===== config.mk =====
export PLATFORM = ihp-sg13g2
export DESIGN_NAME = work_deserializer
export DESIGN_NICKNAME = d
export VERILOG_FILES = /design/src/rtl/work_deserializer.sv
export SDC_FILE = /design/constraint.sdc
export NUM_CORES = 2
export LEC_CHECK = 0
export BUFFER_PORTS_ARGS = -buffer_cell sg13g2_buf_2
export CAP_MARGIN = 20
export CORE_ASPECT_RATIO = 0.75
export CORE_MARGIN = 20
export CORE_UTILIZATION = 29
export DETAILED_ROUTE_END_ITERATION = 8
export HOLD_SLACK_MARGIN = 0.08
export MAX_ROUTING_LAYER = Metal4
export PLACE_DENSITY = 0.55
export SLEW_MARGIN = 30
export SYNTH_ARGS = -nofsm -noshare
export SYNTH_HDL_FRONTEND = slang
export SYNTH_SLANG_ARGS = --single-unit

===== constraint.sdc =====
create_clock -name clk -period 1.8 [get_ports clk]
set_input_delay 0.09 -clock clk [delete_from_list [all_inputs] [get_ports clk]]
set_output_delay 0.09 -clock clk [all_outputs]
set_load 0.02 [all_outputs]

===== src/rtl/work_deserializer.sv =====
// Work deserializer: hunts a SYNC header in a 48-bit FIFO stream, stages a 13-word job and hands it to the hasher.
// Optional trailing XOR checksum word enabled by defining WORK_DESER_CHECKSUM_EN.
module work_deserializer #(
  parameter int          DATAIN = 48,
  parameter logic [15:0] SYNC   = 16'hB17C
) (
  input  logic              clk,
  input  logic              rst_n,
  input  logic [DATAIN-1:0] datain,
  input  logic              empty,
  output logic              rden,
  input  logic              ready,
  output logic [95:0]       data_hash,
  output logic [255:0]      midstate,
  output logic [255:0]      target,
  output logic [7:0]        job_id,
  output logic              en,
  output logic              frame_err
);

  localparam int         STAGE_W   = 13 * DATAIN;
  localparam logic [3:0] LAST_WORD = 4'd12;

`ifdef WORK_DESER_CHECKSUM_EN
  typedef enum logic [1:0] {IDLE, LOAD, CHECK, HOLD} state_t;
`else
  typedef enum logic [1:0] {IDLE, LOAD, HOLD} state_t;
`endif

  state_t              r_state;
  logic [3:0]          r_cnt;
  logic                r_rden;
  logic                r_dvalid;
  logic [STAGE_W-1:0]  r_stage;
  logic [7:0]          r_job_stage;
  logic [95:0]         r_data_hash;
  logic [255:0]        r_midstate;
  logic [255:0]        r_target;
  logic [7:0]          r_job_id;
  logic                r_en;
  logic                r_frame_err;
`ifdef WORK_DESER_CHECKSUM_EN
  logic [DATAIN-1:0]   r_xor;
`endif

  logic w_issue;
  logic w_sync;
  logic w_need;
  logic w_rden_next;

  assign w_issue = r_rden && !empty;
  assign w_sync  = (datain[DATAIN-1 -: 16] == SYNC);

  // A word is still needed unless the one arriving this cycle completes the frame.
  always_comb begin
    w_need = 1'b0;
    case (r_state)
      IDLE:    w_need = 1'b1;
`ifdef WORK_DESER_CHECKSUM_EN
      LOAD:    w_need = 1'b1;
      CHECK:   w_need = !r_dvalid;
`else
      LOAD:    w_need = !(r_dvalid && (r_cnt == LAST_WORD));
`endif
      default: w_need = 1'b0;
    endcase
  end

  assign w_rden_next = !empty && w_need && !w_issue;

  always_ff @(posedge clk) begin
    if (!rst_n) begin
      r_state     <= IDLE;
      r_cnt       <= 4'd0;
      r_rden      <= 1'b0;
      r_dvalid    <= 1'b0;
      r_stage     <= '0;
      r_job_stage <= 8'd0;
      r_data_hash <= 96'd0;
      r_midstate  <= 256'd0;
      r_target    <= 256'd0;
      r_job_id    <= 8'd0;
      r_en        <= 1'b0;
      r_frame_err <= 1'b0;
`ifdef WORK_DESER_CHECKSUM_EN
      r_xor       <= '0;
`endif
    end else begin
      r_rden      <= w_rden_next;
      r_dvalid    <= w_issue;
      r_en        <= 1'b0;
      r_frame_err <= 1'b0;
      case (r_state)
        IDLE: begin
          if (r_dvalid) begin
            if (w_sync) begin
              r_job_stage <= datain[31:24];
              r_cnt       <= 4'd0;
`ifdef WORK_DESER_CHECKSUM_EN
              r_xor       <= '0;
`endif
              r_state     <= LOAD;
            end else begin
              r_frame_err <= 1'b1;
            end
          end
        end
        LOAD: begin
          if (r_dvalid) begin
            r_stage <= {r_stage[STAGE_W-DATAIN-1:0], datain};
`ifdef WORK_DESER_CHECKSUM_EN
            r_xor   <= r_xor ^ datain;
`endif
            // Counter saturates at the last payload index; the next frame must start with a header.
            if (r_cnt == LAST_WORD) begin
`ifdef WORK_DESER_CHECKSUM_EN
              r_state <= CHECK;
`else
              r_state <= HOLD;
`endif
            end else begin
              r_cnt <= r_cnt + 4'd1;
            end
          end
        end
`ifdef WORK_DESER_CHECKSUM_EN
        CHECK: begin
          if (r_dvalid) begin
            if (datain == r_xor) begin
              r_state <= HOLD;
            end else begin
              r_frame_err <= 1'b1;
              r_state     <= IDLE;
            end
          end
        end
`endif
        HOLD: begin
          if (ready) begin
            r_data_hash <= r_stage[STAGE_W-1 -: 96];
            r_midstate  <= r_stage[STAGE_W-97 -: 256];
            r_target    <= r_stage[STAGE_W-353 -: 256];
            r_job_id    <= r_job_stage;
            r_en        <= 1'b1;
            r_state     <= IDLE;
          end
        end
        default: r_state <= IDLE;
      endcase
    end
  end

  assign rden      = r_rden;
  assign data_hash = r_data_hash;
  assign midstate  = r_midstate;
  assign target    = r_target;
  assign job_id    = r_job_id;
  assign en        = r_en;
  assign frame_err = r_frame_err;

endmodule

### Word-level counts from Yosys, hierarchy flattened

Index checks and enable logic that the tools add are counted.

* word-level logic and storage cells: 53
* flip-flop bits (word level): 1258
* bits of input ports: 52

* mux-type cells: 14
* add/subtract/negate cells: 1
* reduce and logical (&&, ||, !) cells: 16
* eq/ne operators: 10

Operator list (number)
* 16-bit equality test (second input constant): 1
* 4-bit 2-to-1 mux: 4
* 2-bit != test (second input constant): 6
* 2-bit 2-to-1 mux: 5
* 5-bit AND reduction: 2
* 4-bit one-hot mux with 2 select lines: 1
* 2-bit one-hot mux with 3 select lines: 1
* 2-bit AND reduction: 3
* 3-bit AND reduction: 2
* 4-bit by 1-bit adder with 4-bit output (second input constant): 1
* 4-bit equality test (second input constant): 1
* 1-bit logical AND: 4
* 1-bit zero test: 3
* 2-bit by 1-bit equality test with 1-bit output (second input constant): 1
* 2-bit equality test (second input constant): 1
* 2-bit zero test: 1
* 1-bit 2-to-1 mux: 2
* 1-bit one-hot mux with 2 select lines: 1
* 2-bit nonzero test: 1

### Longest topological paths before layout

* word-level depth: 6
* depth in mapped cells: 9

### Worst setup path after synthesis

Ideal clock, no wire load.

* kind: register to register
* start point: reg r_state[1]
* end point: reg r_data_hash[66] (netlist: data_hash[66])
* required time: 1.683 ns
* cell stages (with the launch flop): 10
* period minus slack after synthesis: 1.078 ns
* path slack: 0.722 ns
* data arrival time: 0.961 ns
* path through: dfrbpq_1 buf_8 nor2b_2 nand2_2 buf_4 buf_8 buf_8 buf_8 mux2_1 and2_1

* cells in the longest elaborated chain, start to end: 2

RTL lines
* start, declared: line 30 `state_t r_state;`
* start signal, assigned: line 73 `r_state <= IDLE;`
* start signal, assigned: line 102 `r_state <= LOAD;`
* start signal, assigned: line 119 `r_state <= HOLD;`
* 2-bit equality test: line 93 `case (r_state)`
* 2-bit AND reduction (no line)
* end signal, assigned: line 140 `r_data_hash <= r_stage[STAGE_W-1 -: 96];`
* end, declared: line 36 `logic [95:0] r_data_hash;`

No other way between the ends.
A chain may end at the register's enable or synchronous reset.

### Final worst setup path

* start point: reg r_state[1]
* end point: reg r_target[48] (netlist: target[48])

* cells in the longest elaborated chain, start to end: 2

RTL lines
* 2-bit equality test: line 93
* 2-bit AND reduction (no line)
* end signal, assigned: line 142 `r_target <= r_stage[STAGE_W-353 -: 256];`
* end, declared: line 38 `logic [255:0] r_target;`

No other way between the ends.

==> flow_summary.ini <==
[setup_path]
cp-start-kind = register
startpoint = r_state[1]
cp_max_fo = 8
critPathArrivalTime_ns = 1.86
r2r_slack_ns = 0.25
worstPathRequired_ns = 2.11
crit_end = target[48]
rr_worst_depth = 8
end_kind = register
reg2reg_to = target[48]
reg2reg_from = r_state[1]
path_class = reg -> reg

[timing]
whs_ns = 0.223
fmax_mhz = 645
slew_headroom_pct = 87.2
min_period_ns = 1.55
rsz0062_at_grt = false
clock_skew_ns = 0.0172
slew_violations = 0
setup_tns_ns = 0
period_share_pct = 86.1
hold_viol_final = 0
setup_viol = 0
drv_fanout = 1
tightest_slew_ns = 0.321

[pwr]
p_seq_share_pct = 58.7
peakVddDrop_mv = 24.8
power.leakage_nw = 13900
clkPwrFrac_pct = 40.0
power.density_nw_per_um2 = 517
sw_frac_of_total_pct = 14.7
power_frac_comb_pct = 1.3
p_sw_mw = 9.50
internal_power_mw = 55.1

[synthesis]
ys.flop_type = dfrbpq_1
synth_xor_area_share_pct = 0.0147
synth-compound-area-share_pct = 5.83
yosys.cell_count.top_type = dfrbpq_1
yosys-top-cells-count = dfrbpq_1 (1258), nand2_1 (1251), and2_1 (634)
synth_top_cells_by_area = dfrbpq_1 (63%), mux2_1 (11%), nand2_1 (9.2%)
synth_top_area_cell = dfrbpq_1
synth-simple-area-share_pct = 15.4
ys_seq_elements = 1258
netlist.area_leader.share_pct = 62.5
muxShareOfSynthArea_pct = 11.5
seq_area_frac_synth_pct = 62.5
synth.distinct_cells = 31
avgSynthCellArea_sq_um = 20.5
synth_comb_area_leader = simple AND/OR/NAND/NOR gates
ys_warn_count = 1
syn_area_sq_um = 98600
syn_inst = 4812

[floorplanning]
dieArea_sq_um = 389000
coreArea_sq_um = 336000
io_pins = 671
die_h_microns = 545
num_rows = 132
die_width_microns = 713
initial_core_util_pct = 29.4
tap_cells = 0

[cts]
htreeDepth = 5
clock_latency_ns = 0.44
cts_root_buffer = buf_16
cts_tree = done
numCtsBuffers = 207
cts_buffer_depth = 4
clk_pin_slew_ns = 0.02
cts_resized = 0
clock-sinks = 1258
post-cts-setup-buffers = 0
postCtsHoldBufs = 61

[placed_design]
portBuffers = 670
placed_cells = 6999
hpwl_microns = 204000
place_congestion = 0.711
post_dp_cell_area_sq_um = 114000

[layout]
syn2layout_area_growth_pct = 26.6
nFillCells = 20800
nets = 7321
multi_input_comb_area_sq_um = 32300
drive_gt1_share_pct = 13.5
regArea_sq_um = 61600
layout.cells.non_filler = 7271
diodes = 0
stdcell_area_sq_um = 125000

[drt]
drc = 0
dr_wl_metal3_microns = 121000
first_pass_iters = 6
wl_metal2_microns = 126000
antenna_left = 0
wl_metal4_microns = 1740
vias = 37700
drt_iter0_drc = 1365
wl_per_cell_microns = 34.2
viasPerCell = 5.19
drt_wl_total_microns = 249000

[run]
drv_cap = 0

[grt]
grt_pass1_vias = 41300
grtUsageTotal_pct = 11.1
antenna_found_initial = 0
grt-ovfl-total = 0
grt_start_max_net_pins = 17
grt_pass1_wl_microns = 352000

[outcome]
outcome = finished, violations left
violations = max-fanout violations

[worst_hold_path]
hold_class = in -> reg
critical path: stages, from the launching register on:
cell and delay [ns]:
dfrbpq_1 0.26, nor2b_2 0.16, nand2_2 0.14, buf_8 0.13
buf_8 0.10, buf_1 0.16, buf_1 0.22, mux2_1 0.18
and2_1 0.09
power groups by stage:
stage	registers (mW)	clock network, mW	logic (mW)
4_1_cts	37.9	26.1	0.833
3_3_place_gp	38.2	0	0.746
6_report	37.9	25.8	0.871
5_1_grt	37.9	27.2	0.994
2_1_floorplan	38.2	0	0.481
3_5_place_dp	38.2	0	0.748
per-layer routing:
metal | vias up | share of wire (%) | global-route usage (%)
Metal3 | 216 | 49 | 14.4
Metal5 | - | 0 | -
Metal4 | 0 | 0.70 | 0.0601
Metal1 | 20500 | - | -
Metal2 | 17000 | 51 | 18.1
worst min-delay path by stage:
stage               start     endpoint  slack, ns  cells past startpoint
5_1_grt        datain[41]  r_stage[41]       0.11                      4
3_3_place_gp        empty     r_dvalid       0.23                      2
2_1_floorplan       empty     r_dvalid       0.14                      1
4_1_cts        datain[33]  r_stage[33]       0.08                      4
3_5_place_dp        empty     r_dvalid       0.24                      2
6_report            empty     r_dvalid       0.22                      3
cell usage in the layout (no fill, tap or decap), types with 2 or more instances in the layout:
cell           Yosys  final
nor2b_1            2      2
buf_8             66     21
dfrbpq_1        1258   1258
nand2b_1           7      7
and2_1           634    634
nor4_2             3      3
mux2_1           623    623
o21ai_1            5      5
nand4_1            4      4
buf_16             1    211
dlygate4sd3_1      0     61
nor3_1             4      4
buf_2             83    725
a21oi_1          627    627
tiehi              1   1258
inv_1              5      6
nor2_1             3      3
nand2_1         1251   1251
nand3_1            4      4
buf_1            127    538
buf_4             93     15
metrics by stage:
step                total power, mW  setup WS [ns]  util, %
floorplan                      38.7          0.722        -
global route                   66.1          0.151     37.2
CTS                            64.8          0.177     37.2
global placement               38.9          0.256     34.0
detailed placement             38.9          0.236     34.0
finish                         64.6          0.250     37.2
cell families after synthesis:
logic type                Yosys count
AOI/OAI and AO/OA                 633
xor gates and xnor gates            1
buffers and inverters             376
DFF                              1258
muxes                             624
other                               1
and+or+nand+nor                  1919
registers in the layout, summed over array words and instances, names as in the netlist:
signal       flops
data_hash       96
rden             1
job_id           8
r_job_stage      8
target         256
frame_err        1
en               1
r_state          2
r_cnt            4
r_dvalid         1
midstate       256
r_stage        624
final cells by class:
cell class | count | share of cell area, %
timing repair buffer | 1361 | 9.80
tie | 1258 | 7.31
clock inverter | 1 | 0.00436
multi-input combinational | 3177 | 25.9
clock buffer | 210 | 7.63
inverter | 6 | 0.0276
sequential | 1258 | 49.4
Power figures use the tool's default switching activity.
